### src/rtl/joycon_pkg.sv
// Shared types and constants for the Joy-Con to SNES controller bridge.
`timescale 1ns/1ps

package joycon_pkg;

  typedef enum logic [1:0] {
    StIdle,
    StLatch,
    StShift,
    StDone
  } pad_state_e;

  localparam int unsigned SNES_FRAME_BITS = 16;
  localparam int unsigned NUM_KEYS        = 12;

  localparam int unsigned KEY_B      = 0;
  localparam int unsigned KEY_Y      = 1;
  localparam int unsigned KEY_SELECT = 2;
  localparam int unsigned KEY_START  = 3;
  localparam int unsigned KEY_UP     = 4;
  localparam int unsigned KEY_DOWN   = 5;
  localparam int unsigned KEY_LEFT   = 6;
  localparam int unsigned KEY_RIGHT  = 7;
  localparam int unsigned KEY_A      = 8;
  localparam int unsigned KEY_X      = 9;
  localparam int unsigned KEY_L      = 10;
  localparam int unsigned KEY_R      = 11;

  // Console sees active-low buttons; the four trailing ID bits always read released.
  function automatic logic [SNES_FRAME_BITS-1:0] frame_word(input logic [NUM_KEYS-1:0] keys,
                                                            input logic connected);
    frame_word = {4'b1111, connected ? ~keys : {NUM_KEYS{1'b1}}};
  endfunction

endpackage

### src/rtl/joycon_sync_edge.sv
// Two-flop synchronizer for one console input followed by a rise/fall edge detector.
`timescale 1ns/1ps

module joycon_sync_edge (
  input  logic clk_i,
  input  logic rst_i,
  input  logic async_i,
  output logic rise_o,
  output logic fall_o
);

  logic meta_q, sync_q, prev_q;

  always_ff @(posedge clk_i) begin
    if (rst_i) begin
      meta_q <= 1'b0;
      sync_q <= 1'b0;
      prev_q <= 1'b0;
    end else begin
      meta_q <= async_i;
      sync_q <= meta_q;
      prev_q <= sync_q;
    end
  end

  assign rise_o = sync_q & ~prev_q;
  assign fall_o = ~sync_q & prev_q;

endmodule

### src/rtl/joycon_snes_pad.sv
// Presents a Joy-Con button vector as an SNES serial pad to an asynchronous console.
// Optional turbo masking is enabled by defining JOYCON_SNES_TURBO_EN.
`timescale 1ns/1ps

module joycon_snes_pad
  import joycon_pkg::*;
#(
  parameter int unsigned CLK_FREQ_HZ = 50_000_000,
  parameter int unsigned TIMEOUT_US  = 1000
) (
  input  logic                clk,
  input  logic                rst,
  input  logic [NUM_KEYS-1:0] keys_in,
`ifdef JOYCON_SNES_TURBO_EN
  input  logic [NUM_KEYS-1:0] turbo_mask,
`endif
  input  logic                pad_connected,
  input  logic                pad_latch,
  input  logic                pad_clk,
  output logic                pad_data,
  output logic                frame_done
);

  localparam int unsigned TimeoutCycles = TIMEOUT_US * (CLK_FREQ_HZ / 1_000_000);
  localparam int unsigned TmoW          = $clog2(TimeoutCycles + 1);
  localparam int unsigned CntW          = $clog2(SNES_FRAME_BITS + 1);

  logic latch_rise, latch_fall;
  logic clk_rise, clk_fall;

  joycon_sync_edge u_latch_sync (
    .clk_i  (clk),
    .rst_i  (rst),
    .async_i(pad_latch),
    .rise_o (latch_rise),
    .fall_o (latch_fall)
  );

  joycon_sync_edge u_clk_sync (
    .clk_i  (clk),
    .rst_i  (rst),
    .async_i(pad_clk),
    .rise_o (clk_rise),
    .fall_o (clk_fall)
  );

  logic [NUM_KEYS-1:0]        keys_eff;
  logic [SNES_FRAME_BITS-1:0] load_word;

`ifdef JOYCON_SNES_TURBO_EN
  logic turbo_q;

  always_ff @(posedge clk) begin
    if (rst) begin
      turbo_q <= 1'b0;
    end else if (frame_done) begin
      turbo_q <= ~turbo_q;
    end
  end

  // On the off phase, turbo-enabled keys read as released.
  always_comb begin
    keys_eff = keys_in & ~(turbo_q ? turbo_mask : {NUM_KEYS{1'b0}});
  end
`else
  always_comb begin
    keys_eff = keys_in;
  end
`endif

  always_comb begin
    load_word = frame_word(keys_eff, pad_connected);
  end

  pad_state_e                 state_q;
  logic [SNES_FRAME_BITS-1:0] shift_q;
  logic [CntW-1:0]            cnt_q;
  logic [TmoW-1:0]            tmo_q;

  always_ff @(posedge clk) begin
    if (rst) begin
      state_q    <= StIdle;
      shift_q    <= {SNES_FRAME_BITS{1'b1}};
      cnt_q      <= '0;
      tmo_q      <= '0;
      pad_data   <= 1'b1;
      frame_done <= 1'b0;
    end else begin
      frame_done <= 1'b0;
      // A new latch wins over everything, including a coincident clock edge.
      if (latch_rise) begin
        state_q  <= StLatch;
        shift_q  <= load_word;
        cnt_q    <= '0;
        tmo_q    <= '0;
        pad_data <= load_word[0];
      end else begin
        unique case (state_q)
          StIdle: begin
            pad_data <= 1'b1;
          end
          StLatch: begin
            if (latch_fall) begin
              state_q  <= StShift;
              cnt_q    <= '0;
              tmo_q    <= '0;
              pad_data <= shift_q[0];
            end else begin
              shift_q  <= load_word;
              pad_data <= load_word[0];
            end
          end
          StShift: begin
            if (clk_rise) begin
              shift_q <= {1'b0, shift_q[SNES_FRAME_BITS-1:1]};
              cnt_q   <= cnt_q + 1'b1;
              tmo_q   <= '0;
              if (cnt_q == CntW'(SNES_FRAME_BITS - 1)) begin
                state_q    <= StDone;
                frame_done <= 1'b1;
                pad_data   <= 1'b0;
              end else begin
                pad_data <= shift_q[1];
              end
            end else if (clk_fall) begin
              tmo_q <= '0;
            end else if (tmo_q == TmoW'(TimeoutCycles - 1)) begin
              state_q  <= StIdle;
              tmo_q    <= '0;
              pad_data <= 1'b1;
            end else begin
              tmo_q <= tmo_q + 1'b1;
            end
          end
          StDone: begin
            pad_data <= 1'b0;
          end
          default: begin
            state_q  <= StIdle;
            pad_data <= 1'b1;
          end
        endcase
      end
    end
  end

endmodule

### config.mk
export PLATFORM = asap7
export DESIGN_NAME = joycon_snes_pad
export DESIGN_NICKNAME = d
export VERILOG_FILES = /design/src/rtl/joycon_pkg.sv /design/src/rtl/joycon_sync_edge.sv /design/src/rtl/joycon_snes_pad.sv
export SDC_FILE = /design/constraint.sdc
export NUM_CORES = 1
export LEC_CHECK = 0
export BUFFER_PORTS_ARGS = -buffer_cell BUFx4_ASAP7_75t_R
export CAP_MARGIN = 25
export CORE_AREA = 1 1 9.9 10.1
export CORNER = WC
export CTS_BUF_LIST = BUFx4_ASAP7_75t_R BUFx8_ASAP7_75t_R
export DETAILED_ROUTE_END_ITERATION = 10
export DIE_AREA = 0 0 10.9 11.1
export PLACE_DENSITY_LB_ADDON = 0.15
export SLEW_MARGIN = 0
export SYNTH_ARGS = -nofsm -noshare
export SYNTH_HDL_FRONTEND = slang
export SYNTH_SLANG_ARGS = --single-unit
### constraint.sdc
# times in ps, capacitances in fF
create_clock -name clk -period 540 [get_ports clk]
set_input_delay 108 -clock clk [delete_from_list [all_inputs] [get_ports clk]]
set_output_delay 108 -clock clk [all_outputs]
set_load 3 [all_outputs]
### asap7_excerpts/config.mk
# From asap7/config.mk (excerpt)
# A value set with ?= is a default, which the design's own settings replace.
export DONT_USE_CELLS          = *x1p*_ASAP7* *xp*_ASAP7*
export DONT_USE_CELLS          += SDF* ICG*
export IO_PLACER_H             ?= M4
export IO_PLACER_V             ?= M5
export MIN_ROUTING_LAYER       ?= M2
export MIN_CLK_ROUTING_LAYER   ?= M4
export MAX_ROUTING_LAYER       ?= M7
### asap7_excerpts/tech.lef
# From asap7/lef/asap7_tech_1x_201209.lef (excerpt)
LAYER M2
  TYPE ROUTING ;
  DIRECTION HORIZONTAL ;
  WIDTH 0.018 ;
  PITCH 0.045 0.036 ;
END M2
LAYER M3
  TYPE ROUTING ;
  DIRECTION VERTICAL ;
  PITCH 0.036 ;
  WIDTH 0.018 ;
END M3
LAYER M4
  TYPE ROUTING ;
  DIRECTION HORIZONTAL ;
  PITCH 0.048 ;
  WIDTH 0.024 ;
END M4
LAYER M5
  TYPE ROUTING ;
  DIRECTION VERTICAL ;
  PITCH 0.048 ;
  WIDTH 0.024 ;
END M5
LAYER M6
  TYPE ROUTING ;
  DIRECTION HORIZONTAL ;
  PITCH 0.064 ;
  WIDTH 0.032 ;
END M6
LAYER M7
  TYPE ROUTING ;
  DIRECTION VERTICAL ;
  PITCH 0.064 ;
  WIDTH 0.032 ;
  TYPE ROUTING ;
  DIRECTION VERTICAL ;
END M7
# From asap7/lef/asap7sc7p5t_28_R_1x_220121a.lef (excerpt)
SITE asap7sc7p5t
  CLASS CORE ;
  SIZE 0.054 BY 0.270 ;
END asap7sc7p5t
### asap7_excerpts/setRC.tcl
# From asap7/setRC.tcl (excerpt)
# kohm/um and fF/um, for estimates until the routed wires are extracted.
set_layer_rc -layer M2 -resistance 4.62311E-02 -capacitance 1.84542E-01
set_layer_rc -layer M3 -resistance 3.63251E-02 -capacitance 1.53955E-01
set_layer_rc -layer M4 -resistance 2.03083E-02 -capacitance 1.89434E-01
set_layer_rc -layer M5 -resistance 1.93005E-02 -capacitance 1.71593E-01
set_layer_rc -layer M6 -resistance 1.18619E-02 -capacitance 1.76146E-01
set_layer_rc -layer M7 -resistance 1.25311E-02 -capacitance 1.47030E-01
set_wire_rc -signal -resistance 3.23151E-02 -capacitance 1.73323E-01
set_wire_rc -clock -resistance 5.13971E-02 -capacitance 1.44549E-01
### asap7_excerpts/cells.lib
/* An excerpt, not the whole library; the values are those that the flow read. Cells: for some kinds
   of gate, the type with the most instances after synthesis of run 1. It also covers part of the
   worst setup path after synthesis of run 1. Delay tables are given for some arcs of that path.
   Units and nominal conditions, the same in each file, are given once. Other cells, attributes and
   tables are omitted. */
/* asap7/lib/NLDM/asap7sc7p5t_OA_RVT_SS_nldm_211120.lib.gz */
library (asap7sc7p5t_OA_RVT_SS_nldm_211120) {
  delay_model : table_lookup;
  capacitive_load_unit (1,ff);
  leakage_power_unit : "1pW";
  time_unit : "1ps";
  voltage_unit : "1V";
  nom_temperature : 100;
  nom_voltage : 0.63;
  operating_conditions (PVT_0P63V_100C) {
    process : 1;
    temperature : 100;
    voltage : 0.63;
  }
  cell (OA211x2_ASAP7_75t_R) {
    area : 0.11664;
    leakage_power () {
      value : 2244.72;
    }
    pin (Y) {
      direction : output;
      function : "(A1 * B * C) + (A2 * B * C)";
    }
    pin (A1) {
      direction : input;
      capacitance : 0.452518;
    }
    pin (A2) {
      direction : input;
      capacitance : 0.481403;
    }
    pin (B) {
      direction : input;
      capacitance : 0.364942;
    }
    pin (C) {
      direction : input;
      capacitance : 0.375156;
    }
  }
}
/* asap7/lib/NLDM/asap7sc7p5t_SEQ_RVT_SS_nldm_220123.lib */
library (asap7sc7p5t_SEQ_RVT_SS_nldm_220123) {
  lu_table_template (delay_template_7x7) {
    variable_1 : input_net_transition;
    variable_2 : total_output_net_capacitance;
  }
  cell (DFFHQNx1_ASAP7_75t_R) {
    area : 0.2916;
    leakage_power () {
      value : 3148.24;
    }
    pin (QN) {
      direction : output;
      function : "IQN";
      timing () {
        related_pin : "CLK";
        timing_sense : non_unate;
        timing_type : rising_edge;
        cell_fall (delay_template_7x7) {
          index_1 ("5, 10, 20, 40, 80, 160, 320");
          index_2 ("0.72, 1.44, 2.88, 5.76, 11.52, 23.04, 46.08");
          values ( \
            "68.9433, 77.2515, 90.3294, 109.369, 140.568, 197.644, 309.42", \
            "70.7562, 79.0601, 92.1511, 111.196, 142.39, 199.458, 311.233", \
            "74.375, 82.6789, 95.7604, 114.813, 145.952, 203.077, 314.854", \
            "81.2066, 89.5065, 102.591, 121.647, 152.842, 209.916, 321.694", \
            "91.8459, 100.137, 113.216, 132.27, 163.476, 220.554, 332.333", \
            "106.723, 115.02, 128.135, 147.19, 178.431, 235.508, 347.295", \
            "127.73, 135.986, 149.019, 168.13, 199.333, 256.593, 368.331" \
          );
        }
      }
    }
    pin (CLK) {
      direction : input;
      capacitance : 0.446638;
    }
    pin (D) {
      direction : input;
      capacitance : 0.524726;
    }
    ff (IQN,IQNN) {
      clocked_on : "CLK";
      next_state : "!D";
    }
  }
}
/* asap7/lib/NLDM/asap7sc7p5t_SIMPLE_RVT_SS_nldm_211120.lib.gz */
library (asap7sc7p5t_SIMPLE_RVT_SS_nldm_211120) {
  lu_table_template (delay_template_7x7_x1) {
    variable_1 : input_net_transition;
    variable_2 : total_output_net_capacitance;
  }
  cell (AND4x2_ASAP7_75t_R) {
    area : 0.11664;
    pin (Y) {
      direction : output;
      function : "(A * B * C * D)";
      timing () {
        related_pin : "C";
        timing_sense : positive_unate;
        timing_type : combinational;
        cell_rise (delay_template_7x7_x1) {
          index_1 ("5, 10, 20, 40, 80, 160, 320");
          index_2 ("1.44, 2.88, 5.76, 11.52, 23.04, 46.08, 92.16");
          values ( \
            "51.4908, 58.8839, 70.9544, 91.594, 129.605, 203.815, 351.543", \
            "52.7372, 60.1475, 72.2193, 92.842, 130.869, 205.074, 352.81", \
            "54.8597, 62.2487, 74.3308, 94.9729, 132.991, 207.206, 354.929", \
            "58.8038, 66.2032, 78.2131, 98.842, 136.881, 211.103, 358.829", \
            "66.1564, 73.651, 85.6577, 106.33, 144.343, 218.542, 366.267", \
            "78.2242, 85.9686, 98.3926, 119.434, 157.813, 232.082, 379.784", \
            "96.9872, 105.18, 118.255, 139.748, 178.368, 253.05, 400.93" \
          );
        }
      }
    }
    pin (A) {
      direction : input;
      capacitance : 0.551918;
    }
    pin (B) {
      direction : input;
      capacitance : 0.510145;
    }
    pin (C) {
      direction : input;
      capacitance : 0.506516;
    }
    pin (D) {
      direction : input;
      capacitance : 0.524189;
    }
  }
  cell (NAND2x1_ASAP7_75t_R) {
    area : 0.08748;
    leakage_power () {
      value : 1019.9;
    }
    pin (Y) {
      direction : output;
      function : "(!A) + (!B)";
    }
    pin (A) {
      direction : input;
      capacitance : 0.924899;
    }
    pin (B) {
      direction : input;
      capacitance : 0.924444;
    }
  }
  cell (NOR2x1_ASAP7_75t_R) {
    area : 0.08748;
    leakage_power () {
      value : 1352.53;
    }
    pin (Y) {
      direction : output;
      function : "(!A * !B)";
    }
    pin (A) {
      direction : input;
      capacitance : 0.940205;
    }
    pin (B) {
      direction : input;
      capacitance : 0.955654;
    }
  }
  cell (OR3x1_ASAP7_75t_R) {
    area : 0.08748;
    leakage_power () {
      value : 1201.74;
    }
    pin (Y) {
      direction : output;
      function : "(A) + (B) + (C)";
    }
    pin (A) {
      direction : input;
      capacitance : 0.549179;
    }
    pin (B) {
      direction : input;
      capacitance : 0.510903;
    }
    pin (C) {
      direction : input;
      capacitance : 0.511424;
    }
  }
}
======== Word level (Yosys, flattened, before mapping) ========
Cells that the tools add are included.
storage, ports and cells
  register bits ........................... 47
  input port bits ......................... 17
  output and inout bits ................... 2
  word-level logic and storage cells ...... 84
cells by class
  add/subtract/negate cells ............... 2
  equality and inequality tests ........... 17
  muxes and demuxes ....................... 28
  bitwise logic cells ..................... 11
  reductions and logical operators ........ 12
operators by type and width
  cell                                                             number
  16-bit 2-to-1 mux                                                6
  16-bit case mux with 2 select lines                              2
  12-bit 2-to-1 mux                                                2
  3-bit inequality test, second input constant                     6
  16-bit by 1-bit adder with 16-bit output, second input constant  1
  16-bit == test, second input constant                            1
  4-bit inequality test, second input constant                     3
  12-bit inverter                                                  1
  2-bit 2-to-1 mux                                                 5
  5-bit 2-to-1 mux                                                 2
  5-bit case mux with 2 select lines                               1
  5-bit AND reduction                                              2
  3-bit AND reduction                                              3
  1-bit 2-to-1 mux                                                 8
  2-bit inequality test, second input constant                     3
  1-bit inverter                                                   6
  5-bit by 1-bit adder with 5-bit output, second input constant    1
  5-bit by 4-bit == test with 1-bit output, second input constant  1
  1-bit AND                                                        4
  2-bit == test, second input constant                             2
  1-bit case mux with 4 select lines                               1
  2-bit case mux with 2 select lines                               1
  2-bit AND reduction                                              2
  4-bit OR reduction                                               1
  other kinds (5)                                                  5

======== Depth between registers and ports, before layout ========
Gate-level depths: netlist of run 1.
  depth in word-level cells ............... 6
  gate-level depth with buffers ........... 8
  depth with buffers taken out ............ 5

======== By module ========
Synthesis of run 1 repeated with hierarchy kept, for this count alone.
second synthesis, totals
  cells, all modules ...................... 275
  area, all modules ....................... 35.502 µm²
modules (own cells, without submodules)
  module            times used  cells each  area each (µm²)  sequential area each (µm²)
  joycon_snes_pad   1           255         32.411           11.956
  joycon_sync_edge  2           10          1.545            0.875

======== Worst setup path before layout of run 1 ========
Ideal clock, no wire load.
  kind .................................... reg2reg
  start point ............................. register tmo_q[0]
  end point ............................... register tmo_q[12]
  setup time .............................. 30.0 ps
  arrival time ............................ 392.2 ps
  data required time ...................... 510.0 ps
  slack ................................... 117.8 ps
  stages on the path, launching flop included .. 6
  buffers on the path ..................... 0
  period minus slack after synthesis ...... 422.2 ps
  cells stage by stage .................... DFFHQNx1 > OR5x1 > OR4x2 > AO21x2 > OAI21x1 > AND4x2
between the ends
  cells in the longest elaborated chain, start to end .. 5
  elaborated cells on any way between the ends .. 6
  classes of those cells .................. add/sub: 1; eq/ne: 1; mux: 4
RTL lines
  element                                                                            line                                            text
  start: declaration                                                                 joycon_snes_pad.sv:78                           logic [TmoW-1:0] tmo_q;
  start signal: assignment                                                           joycon_snes_pad.sv:132                          tmo_q <= tmo_q + 1'b1;
  16-bit by 1-bit adder with 16-bit output / 16-bit == test (equally long branches)  joycon_snes_pad.sv:132, joycon_snes_pad.sv:127
  16-bit 2-to-1 mux *                                                                joycon_snes_pad.sv:127                          end else if (tmo_q == TmoW'(TimeoutCycles - 1)) begin
  16-bit 2-to-1 mux *                                                                joycon_snes_pad.sv:125                          end else if (clk_fall) begin
  16-bit 2-to-1 mux *                                                                joycon_snes_pad.sv:114                          if (clk_rise) begin
  16-bit case mux with 2 select lines *                                              joycon_snes_pad.sv:98                           unique case (state_q)
Every way passes the cells marked *; elsewhere a longest branch is shown, timed or not.
A chain may end at the register's enable or synchronous reset.

======== Worst setup path in the final report of run 1 ========
  start point ............................. register state_q[0]
  end point ............................... register tmo_q[12]
between the ends
  cells in the longest elaborated chain, start to end .. 3
  elaborated cells on any way between the ends .. 6
  classes of those cells .................. eq/ne: 3; mux: 1; reduce/logical: 2
RTL lines
  element                                                                              line                    text
  start: declaration                                                                   joycon_snes_pad.sv:75   pad_state_e state_q;
  start signal: assignment                                                             joycon_snes_pad.sv:82   state_q <= StIdle;
  start signal: assignment                                                             joycon_snes_pad.sv:92   state_q <= StLatch;
  start signal: assignment                                                             joycon_snes_pad.sv:104  state_q <= StShift;
  2-bit by 1-bit == test with 1-bit output / 2-bit == test (equally long branches)     joycon_snes_pad.sv:98
  2-bit inequality test (no source line) / 2-bit nonzero test (equally long branches)  n/a
  2-bit AND reduction (no source line)                                                 n/a
Parallel ways exist; a longest one is shown, timed or not.

======== Use of the excerpt's cells after synthesis of run 1 ========
instances and area
  library cell      number  area of all instances (µm²)
  DFFHQNx1          47      13.705
  NAND2x1           36      3.149
  OR3x1             27      2.362
  OA211x2           26      3.033
  NOR2x1            23      2.012
  AND4x2            2       0.233
  other types (30)  139     13.516
  total             300     38.010

======== Cell delays on the worst setup path before layout of run 1 ========
Ideal clock, no wire load.
launch
  kind .................................... reg2reg
  clock arrival at the launching flip-flop .. 0.0 ps
arcs
  library cell  arc      edges       input slew (ps)  fanout  load (fF)  arc delay (ps)
  DFFHQNx1      CLK->QN  rise->fall  0.0              7       3.62       93.4
  OR5x1         C->Y     fall->fall  61.8             3       1.97       88.3
  OR4x2         C->Y     fall->fall  39.9             7       4.40       89.2
  AO21x2        B->Y     fall->fall  44.1             2       2.27       51.0
  OAI21x1       A2->Y    fall->rise  22.6             1       0.51       18.0
  AND4x2        C->Y     rise->rise  31.0             1       0.52       52.3
end of the path
  arrival time ............................ 392.2 ps
  data required time ...................... 510.0 ps
  slack ................................... 117.8 ps

==> results of run 1 <==
per-stage QoR:
stage / total power, mW / util (%)
floorplan: 0.112 / -
global placement: 0.115 / 51.1
detailed placement: 0.115 / 51.1
CTS: 0.157 / 52.1
global route: 0.160 / 52.1
finish: 0.156 / 52.1
registers in the layout, indices dropped and copies added (netlist names):
signal               count
cnt_q                    5
u_latch_sync.prev_q      1
u_clk_sync.prev_q        1
u_latch_sync.meta_q      1
u_clk_sync.meta_q        1
frame_done               1
shift_q                 16
u_clk_sync.sync_q        1
state_q                  2
u_latch_sync.sync_q      1
tmo_q                   16
pad_data                 1
worst reg2reg max path: cells and delay by family, from the launching register on:
kind	cells	stage delay [ps]
AOI/OAI and AO/OA	3	184
DFF	1	113
and+or+nand+nor	1	68
buffers and inverters	1	64
cells by family after synthesis:
group | count (synthesis) | share of synthesized area, %
AOI/OAI and AO/OA | 64 | 19.0
and+or+nand+nor | 140 | 33.9
xor gates and xnor gates | 8 | 3.41
buffers and inverters | 41 | 7.63
DFF | 47 | 36.1
worst max path at each step:
stage | start | end | slack [ps] | cells past startpoint
2_1_floorplan | tmo_q[0]$_SDFFE_PP0P_ | tmo_q[12]$_SDFFE_PP0P_ | 118 | 5
3_3_place_gp | tmo_q[0]$_SDFFE_PP0P_ | tmo_q[12]$_SDFFE_PP0P_ | 96 | 5
3_5_place_dp | tmo_q[0]$_SDFFE_PP0P_ | tmo_q[12]$_SDFFE_PP0P_ | 96 | 5
4_1_cts | state_q[0]$_SDFFE_PP0P_ | shift_q[9]$_SDFFE_PP1P_ | 93 | 6
5_1_grt | state_q[1]$_SDFFE_PP0P_ | tmo_q[12]$_SDFFE_PP0P_ | 75 | 5
6_report | state_q[0]$_SDFFE_PP0P_ | tmo_q[12]$_SDFFE_PP0P_ | 90 | 5
cell usage after synthesis, types with 2 or more instances:
library cell,count,area share (%)
BUFx3,4,0.92
AND2x2,5,1.2
OAI21x1,6,1.8
NOR2x1,23,5.3
INVx1,20,2.3
OR4x1,3,0.81
NAND2x1,36,8.3
BUFx6f,4,1.5
AOI211x1,4,1.8
AO21x1,12,2.8
AND3x1,19,4.4
XNOR2x2,6,2.5
OR2x2,6,1.4
OA211x2,26,8.0
AND4x2,2,0.61
AOI21x1,3,0.92
AND4x1,9,2.4
OA21x2,9,2.4
AO32x1,2,0.61
DFFHQNx1,47,36
OR3x1,27,6.2
OR4x2,4,1.2
BUFx2,7,1.3
OR5x1,2,0.61
INVx2,3,0.46
final cells by class:
class / instances / area, µm² / share of cell area [%]
multi-input combinational: 212 / 21.4 / 52.1
sequential: 47 / 13.7 / 33.3
timing repair buffer: 23 / 2.22 / 5.39
tap: 66 / 1.92 / 4.68
inverter: 23 / 1.05 / 2.55
clock buffer: 5 / 0.510 / 1.24
clock inverter: 3 / 0.292 / 0.709
placed cells by master (no fill, tap or decap), types with 9 or more instances in the layout:
cell,n
AND3x1,19
AND4x1,9
AO21x1,12
BUFx4,23
DFFHQNx1,47
INVx1,20
NAND2x1,36
NOR2x1,23
OA211x2,26
OA21x2,9
OR3x1,27
per-layer routing:
| metal | part of all wire (%) | vias to the layer above |
|---|---|---|
| M1 | - | 1070 |
| M2 | 42 | 1439 |
| M3 | 50 | 99 |
| M4 | 5.9 | 16 |
| M5 | 1.7 | 0 |
| M6 | 0 | 0 |
| M7 | 0 | - |
power groups by stage:
| stage | clock network (mW) | registers [mW] | logic [mW] |
|---|---|---|---|
| 2_1_floorplan | 0 | 0.0917 | 0.0201 |
| 3_3_place_gp | 0 | 0.0921 | 0.0226 |
| 3_5_place_dp | 0 | 0.0920 | 0.0228 |
| 4_1_cts | 0.0456 | 0.0885 | 0.0229 |
| 5_1_grt | 0.0477 | 0.0887 | 0.0240 |
| 6_report | 0.0447 | 0.0885 | 0.0228 |
==> results.toml, run 1 <==
[pwr]
clkPwrFrac_pct = 28.6
intPower_mw = 0.112
peakVddDrop_v = 0.00138
p_seq_share_pct = 56.7
p_switching_mw = 0.0432
p_per_area_mw_per_mm2 = 3800
switching_share_pct = 27.7
comb_power_share_pct = 14.6
leakagePower_nw = 502

[critical_path]
critPathLaunchType = "flop"
crit_type = "flop to flop"
path_cells = "BUFx2 > OA211x2 > OA21x2 > AO21x1 > AND4x2"
path_max_fanout = 10
worstPathRequired_ps = 604
r2r_end = "tmo_q[12]$_SDFFE_PP0P_"
arrival_ps = 514
timing.rr.start = "state_q[0]$_SDFFE_PP0P_"
critical_path_buf_inv_count = 1
crit_family = "compound AO/OA/AOI/OAI gates"
end_kind = "flop"
rrSetupSlack_ps = 90
cpMaxStageDelayCell = "DFFHQNx1"
max_stage_delay_ps = 113
reg2regPathDepth = 5

[timing]
tns_ps = 0
worst_slack_ps = 90.2
fmax_ghz = 2.22
setup_viol = 0
relSlewSlack_pct = 49.2
rsz0062_at_grt = "no"
skew_ps = 6.14
hold_violations = 0
min_period_ps = 450
timing.final.max_slew_violations = 0
fin_crit_sh_pct = 83.3
timing.hold.ws_ps = 58.0
worst_pin_slew_ps = 162

[global_routing]
grt_overflow_total = 0
gr-max-usage-layer = "M2"
m3_usage_pct = 13.9
grtUsageTotal_pct = 6.89
grt_max_degree = 26
grt_util_m4_pct = 1.87
grt_pass1_wl_um = 1100
gr-usage-m2_pct = 16.0
grt_pass1_vias = 2412

[yosys]
synthCells = 300
yosysWarnings = 1
synth_area_per_cell_um2 = 0.127
syn_area_um2 = 38.0
ys_types = 36
synth_ff_type = "DFFHQNx1"
synth_async_sr_flop_share_pct = 0
synthesis.nets = 317
yosysSeqAreaShare_pct = 36.1
ys_seq_elements = 47

[floorplanning]
rows = 33
die_w_um = 10.9
dieHeight_um = 11.1
die-area_um2 = 121
core_um2 = 78.9
initial_core_util_pct = 48.2
io_pins = 19

[clock_network]
cts_root_buffer = "BUFx4"
cts_tree = "built"
post_cts_resize_count = 0
cts_sinks = 47
cts_inserted_buffers = 5
cts_htree_levels = 2
clk_pin_slew_ps = 44
clockBufferDepth = 2
cts_setup_buffers = 0
ctsHoldBuffers = 0
insertion_delay_ps = 85

[placed_design]
dp_hpwl_um = 469
postPlaceCellArea_um2 = 40.3
dp_slack_ps = 96.5
dp.cells = 371
port_buffers = 18
place_congestion = 0.560

[routing]
drt_first_iter_violations = 44
vias = 2624
vias_per_cell = 6.92
routedWlPerCell_um = 1.74
drt_first_pass_iters = 3
m4_wirelength_um = 39
final_antenna_net_count = 0
totalWireLength_um = 658
wl_m2_um = 278
drc = 0
wl_m3_um = 328

[worst_hold_path]
hp-start = "pad_clk"
min_path_cells = 2
hold_class = "input port to flop"
holdPathEnd = "u_clk_sync.meta_q$_SDFF_PP0_"

[final_layout]
diodes = 0
nets = 329
fill_cells = 434
area_delta_synth_final_pct = 8.13
drive_gt1_share_pct = 30.7
design_area_um2 = 41.1
stdcell_count = 379

[flow_run]
drv_cap = 0

[run_status]
status = "complete, no violations"
Note: power is estimated with default switching activity, not from simulation.
==> inputs of run 2 (changes only) <==
--- a/config.mk
+++ b/config.mk
@@ -5,13 +5,14 @@
 export SDC_FILE = /design/constraint.sdc
 export NUM_CORES = 1
 export LEC_CHECK = 0
+export ABC_AREA = 1
 export BUFFER_PORTS_ARGS = -buffer_cell BUFx4_ASAP7_75t_R
 export CAP_MARGIN = 25
-export CORE_AREA = 1 1 9.9 10.1
+export CORE_AREA = 1 1 10 10.2
 export CORNER = WC
 export CTS_BUF_LIST = BUFx4_ASAP7_75t_R BUFx8_ASAP7_75t_R
 export DETAILED_ROUTE_END_ITERATION = 10
-export DIE_AREA = 0 0 10.9 11.1
+export DIE_AREA = 0 0 11 11.2
 export PLACE_DENSITY_LB_ADDON = 0.15
 export SLEW_MARGIN = 0
 export SYNTH_ARGS = -nofsm -noshare
==> constraint.sdc (replaced) <==
# times in ps, capacitances in fF
create_clock -name clk -period 440 [get_ports clk]
set_input_delay 88 -clock clk [delete_from_list [all_inputs] [get_ports clk]]
set_output_delay 88 -clock clk [all_outputs]
set_load 3 [all_outputs]
==> results.toml, run 2 <==
[run_status]
status = "complete, no violations"

[global_routing]
grt_max_degree = 25
grtUsageTotal_pct = 6.45
m3_usage_pct = 13.2
gr-max-usage-layer = "M2"
gr-usage-m2_pct = 14.5
grt_pass1_vias = 2484
grt_pass1_wl_um = 1040
grt_overflow_total = 0
grt_util_m4_pct = 1.69

[timing]
fin_crit_sh_pct = 95.5
worst_pin_slew_ps = 158
tns_ps = 0
fmax_ghz = 2.38
worst_slack_ps = 19.7
relSlewSlack_pct = 50.5
min_period_ps = 420
timing.final.max_slew_violations = 0
skew_ps = 5.90
setup_viol = 0
rsz0062_at_grt = "no"
hold_violations = 0

[clock_network]
insertion_delay_ps = 83
clk_pin_slew_ps = 41
cts_inserted_buffers = 5
cts_tree = "built"
cts_root_buffer = "BUFx4"
ctsHoldBuffers = 0
cts_htree_levels = 2
clockBufferDepth = 2
cts_sinks = 47

[floorplanning]
rows = 33
core_um2 = 79.9
io_pins = 19
die_w_um = 11
initial_core_util_pct = 49.5
die-area_um2 = 123
dieHeight_um = 11.2

[yosys]
synthCells = 333
synth_top_area_share_pct = 34.6
synth_async_sr_flop_share_pct = 0
synth_top_cell_by_area = "DFFHQNx1"
yosysSeqAreaShare_pct = 34.6
syn_area_um2 = 39.6
synth_common_cells = "DFFHQNx1, NAND2x1, INVx1, NOR2x1, AO21x1"
synth_ff_type = "DFFHQNx1"
ys_seq_elements = 47
yosysWarnings = 1
synthesis.nets = 350
ys_types = 29
netlist_top_cells_area = "DFFHQNx1, NAND2x1, NOR2x1, AOI21x1, AO21x1"
synth_area_per_cell_um2 = 0.119

[critical_path]
worstPathRequired_ps = 506
path_max_fanout = 12
critPathLaunchType = "flop"
end_kind = "flop"
max_stage_delay_ps = 91
crit_top_cell = "NOR2x2"
critical_path_buf_inv_count = 3
crit_type = "flop to flop"
arrival_ps = 486
cpMaxStageDelayCell = "DFFHQNx1"
path_cells = "BUFx3 > NOR2x2 > BUFx6f > AND2x4 > INVx3 > NAND2x2 > NOR2x2 > AOI21x1 > OR3x1"
crit_family = "simple AND/OR/NAND/NOR gates"

[final_layout]
final_cell_mix = "NAND2x1, DFFHQNx1, INVx1, NOR2x1, AO21x1"
diodes = 0
fill_cells = 461
drive_gt1_share_pct = 26.2
nets = 386
seqCellArea_um2 = 13.7
reg_top3 = "shift_q (16), tmo_q (16), cnt_q (5)"
area_delta_synth_final_pct = 13.6
multiInputGateArea_um2 = 22.8

[routing]
vias = 2631
final_antenna_net_count = 0
wl_m3_um = 323
vias_per_cell = 6.03
routedWlPerCell_um = 1.50
totalWireLength_um = 653
m4_wirelength_um = 29
drt_first_iter_violations = 54
drc = 0
wl_m2_um = 282
drt_first_pass_iters = 2

[placed_design]
dp_slack_ps = 5.63
dp_hpwl_um = 483
place_congestion = 0.521
port_buffers = 18

[pwr]
leakagePower_nw = 561
peakVddDrop_v = 0.00104
p_per_area_mw_per_mm2 = 4120

[flow_run]
drv_cap = 0

[worst_hold_path]
hold_class = "input port to flop"
==> run 2: cell types whose count changed after synthesis, sizes merged, moves of 10 or more <==
cell,before,now
AND4,11,1
INV,23,49
OA211,26,1
NOR2,23,37
NAND2,36,48
AOI21,3,24
AO21,13,27
AND2,6,23
OR3,27,17
==> run 2: worst reg2reg max path, stage by stage, from the launching register on <==
cell      delay, ps
DFFHQNx1         91
BUFx3            40
NOR2x2           30
BUFx6f           35
AND2x4           33
INVx3            19
NAND2x2          30
NOR2x2           62
AOI21x1          34
OR3x1            29
==> run 2: logic make-up after synthesis <==
logic type             after synthesis  synth area share (%)
buffers and inverters               59                  8.07
flip-flops                          47                  34.6
XOR/XNOR                             1                 0.405
AO/OA/AOI/OAI                       71                  18.9
AND/OR/NAND/NOR                    155                  38.0
==> run 2: final cells by class <==
class	instances	share of cell area, %
multi-input cells	228	50.8
flip-flops and latches	47	30.5
repair buffers	38	7.62
well taps	66	4.28
clock buffers	6	1.36
inverters	49	5.16
clock inverters	2	0.324
==> run 2: through the flow <==
step | cell area [µm²] | total power [mW] | std cells | hold slack [ps] | utilization (%)
floorplan | 39.6 | 0.130 | 333 | 71.7 | -
global placement | 43.5 | 0.135 | 421 | 72.0 | 54.4
detailed placement | 43.5 | 0.135 | 421 | 73.6 | 54.4
CTS | 44.2 | 0.185 | 429 | 41.2 | 55.4
global route | 45.0 | 0.190 | 436 | 37.0 | 56.3
finish | 45.0 | 0.185 | 436 | 42.0 | 56.3
==> run 2: routing by layer <==
metal / share of wire [%] / vias to the layer above
M3: 49 / 89
M6: 0 / 0
M1: - / 1131
M7: 0 / -
M2: 43 / 1390
M5: 2.6 / 0
M4: 4.4 / 21
==> run 2: report_power, final <==
| part | switching [mW] | internal (mW) | total [mW] |
|---|---|---|---|
| Combinational | 0.0141 | 0.0131 | 0.0276 |
| Sequential | 0.00122 | 0.103 | 0.104 |
| Clock | 0.0326 | 0.0208 | 0.0535 |
==> run 2: worst paths after layout <==
kind	slack, ps	depth (start not counted)	from	endpoint
worst max-delay path	20	9	state_q[1]$_SDFFE_PP0P_	shift_q[3]$_SDFFE_PP1P_
worst min-delay path	42	2	pad_latch	u_latch_sync.meta_q$_SDFF_PP0_
worst max register to register	20	9	state_q[1]$_SDFFE_PP0P_	shift_q[3]$_SDFFE_PP1P_
worst min register to register	73	1	u_latch_sync.meta_q$_SDFF_PP0_	u_latch_sync.sync_q$_SDFF_PP0_
==> run 2: repair_timing <==
action                                  4_1_cts  5_1_grt
setup buffers                                 0        6
gates resized for setup                       0        3
endpoints found under the setup margin        0       24
==> inputs of run 3 (changes only) <==
--- a/config.mk
+++ b/config.mk
@@ -8,11 +8,13 @@
 export ABC_AREA = 1
 export BUFFER_PORTS_ARGS = -buffer_cell BUFx4_ASAP7_75t_R
 export CAP_MARGIN = 25
-export CORE_AREA = 1 1 10 10.2
+export CELL_PAD_IN_SITES_DETAIL_PLACEMENT = 1
+export CELL_PAD_IN_SITES_GLOBAL_PLACEMENT = 2
+export CORE_AREA = 1 1 10.6 10.8
 export CORNER = WC
 export CTS_BUF_LIST = BUFx4_ASAP7_75t_R BUFx8_ASAP7_75t_R
 export DETAILED_ROUTE_END_ITERATION = 10
-export DIE_AREA = 0 0 11 11.2
+export DIE_AREA = 0 0 11.6 11.8
 export PLACE_DENSITY_LB_ADDON = 0.15
 export SLEW_MARGIN = 0
 export SYNTH_ARGS = -nofsm -noshare
==> constraint.sdc (replaced) <==
# times in ps, capacitances in fF
create_clock -name clk -period 520 [get_ports clk]
set_input_delay 104 -clock clk [delete_from_list [all_inputs] [get_ports clk]]
set_output_delay 104 -clock clk [all_outputs]
set_load 3 [all_outputs]
==> results.toml, run 3 (synthesis results as in run 2) <==
[final_layout]
fill_cells = 662
area_delta_synth_final_pct = 11.3
seqCellArea_um2 = 13.7
reg_top3 = "shift_q (16), tmo_q (16), cnt_q (5)"
multiInputGateArea_um2 = 22.7
nets = 371
stdcell_count = 427
diodes = 0
final_cell_mix = "NAND2x1, DFFHQNx1, INVx1, NOR2x1, AO21x1"
design_area_um2 = 44.0
drive_gt1_share_pct = 22.8

[routing]
routedWlPerCell_um = 1.58
drt_first_iter_violations = 59
drc = 0
vias_per_cell = 5.92
final_antenna_net_count = 0
vias = 2526
totalWireLength_um = 673
drt_first_pass_iters = 2

[pwr]
intPower_mw = 0.124
p_switching_mw = 0.0390
p_per_area_mw_per_mm2 = 3710
leakagePower_nw = 535
peakVddDrop_v = 0.00149
total_power_mw = 0.163
comb_power_share_pct = 13.8
clkPwrFrac_pct = 32.3
p_seq_share_pct = 54.0
switching_share_pct = 23.9

[critical_path]
timing.rr.start = "state_q[0]$_SDFFE_PP0P_"
critPathLaunchType = "flop"
r2r_end = "tmo_q[6]$_SDFFE_PP0P_"
crit_type = "flop to flop"
worstPathRequired_ps = 582
path_max_fanout = 12
end_kind = "flop"
rrSetupSlack_ps = 55
arrival_ps = 528
reg2regPathDepth = 10
crit_start = "state_q[0]$_SDFFE_PP0P_"

[worst_hold_path]
hp-start = "pad_latch"
min_path_cells = 2
holdPathEnd = "u_latch_sync.meta_q$_SDFF_PP0_"
hold_class = "input port to flop"

[timing]
worst_slack_ps = 54.5
skew_ps = 5.77
relSlewSlack_pct = 46.6
hold_violations = 0
timing.final.max_slew_violations = 0
rsz0062_at_grt = "no"
setup_viol = 0
fin_crit_sh_pct = 89.5
worst_pin_slew_ps = 171
min_period_ps = 465
tns_ps = 0
fmax_ghz = 2.15

[clock_network]
clockBufferDepth = 2
clk_pin_slew_ps = 39
cts_tree = "built"
cts_root_buffer = "BUFx4"
ctsHoldBuffers = 0
post_cts_resize_count = 0
cts_sinks = 47
cts_htree_levels = 2
cts_inserted_buffers = 5
cts_setup_buffers = 0
insertion_delay_ps = 83

[global_routing]
grt_overflow_total = 0
grt_max_degree = 25
grtUsageTotal_pct = 6.50
grt_pass1_vias = 2601
grt_pass1_wl_um = 1160

[placed_design]
dp_hpwl_um = 514
port_buffers = 18
dp.cells = 419
postPlaceCellArea_um2 = 43.1
place_congestion = 0.530
dp_slack_ps = 58.8

[floorplanning]
core_um2 = 92.9
initial_core_util_pct = 42.6
die-area_um2 = 137
io_pins = 19
die_w_um = 11.6
rows = 36
dieHeight_um = 11.8

[flow_run]
drv_cap = 0

[run_status]
status = "complete, no violations"
==> run 3: cell types whose count changed in the layout (fill, tap and decap cells not counted), sizes merged <==
cell  previous run  this run
BUF             44        32
INV             51        49
NOR2            38        37
==> run 3: worst max-delay path by stage <==
stage	endpoint	slack (ps)	depth (start not counted)
after global placement	tmo_q[6]$_SDFFE_PP0P_	61	10
after CTS	tmo_q[6]$_SDFFE_PP0P_	55	10
after floorplan	tmo_q[7]$_SDFFE_PP0P_	91	7
final	tmo_q[6]$_SDFFE_PP0P_	55	10
after global routing	tmo_q[6]$_SDFFE_PP0P_	26	10
after detailed placement	shift_q[8]$_SDFFE_PP1P_	59	8
==> run 3: power groups by stage <==
stage	registers (mW)	logic (mW)	clock network, mW
final	0.0881	0.0225	0.0527
after global routing	0.0881	0.0239	0.0563
after CTS	0.0881	0.0227	0.0539
after detailed placement	0.0916	0.0226	0
after global placement	0.0916	0.0225	0
after floorplan	0.0915	0.0184	0
==> run 3: stage by stage <==
stage / hold slack [ps] / util, %
2_1_floorplan: 71.7 / -
3_3_place_gp: 71.9 / 46.4
3_5_place_dp: 72.6 / 46.4
4_1_cts: 58.2 / 47.4
5_1_grt: 53.4 / 47.4
6_report: 59.7 / 47.4
==> run 3: area by class of cell <==
class	instances	share of cell area, %
Clock buffer	8	2.19
Inverter	49	5.23
Tap cell	72	4.77
Multi-Input combinational cell	227	51.5
Sequential cell	47	31.1
Timing Repair Buffer	24	5.20
==> run 3: metal layers <==
layer	share of wire, %	wire length (µm)	GRT usage [%]	up-vias
M1	-	-	-	1100
M2	46	310	15.6	1350
M3	48	323	13.0	56
M4	2.8	19	1.48	20
M5	2.7	18	1.65	0
M6	0	0	0	0
M7	0	0	0	-
==> run 3: worst max-delay path, cell delays in order (launching register included) <==
cell and delay [ps]:
DFFHQNx1 99, INVx3 25, NOR2x2 41, INVx2 46, NOR2x2 28, INVx2 20, AOI21x1 37, NAND2x1 27
AOI21x1 21, BUFx3 50, AND3x1 48
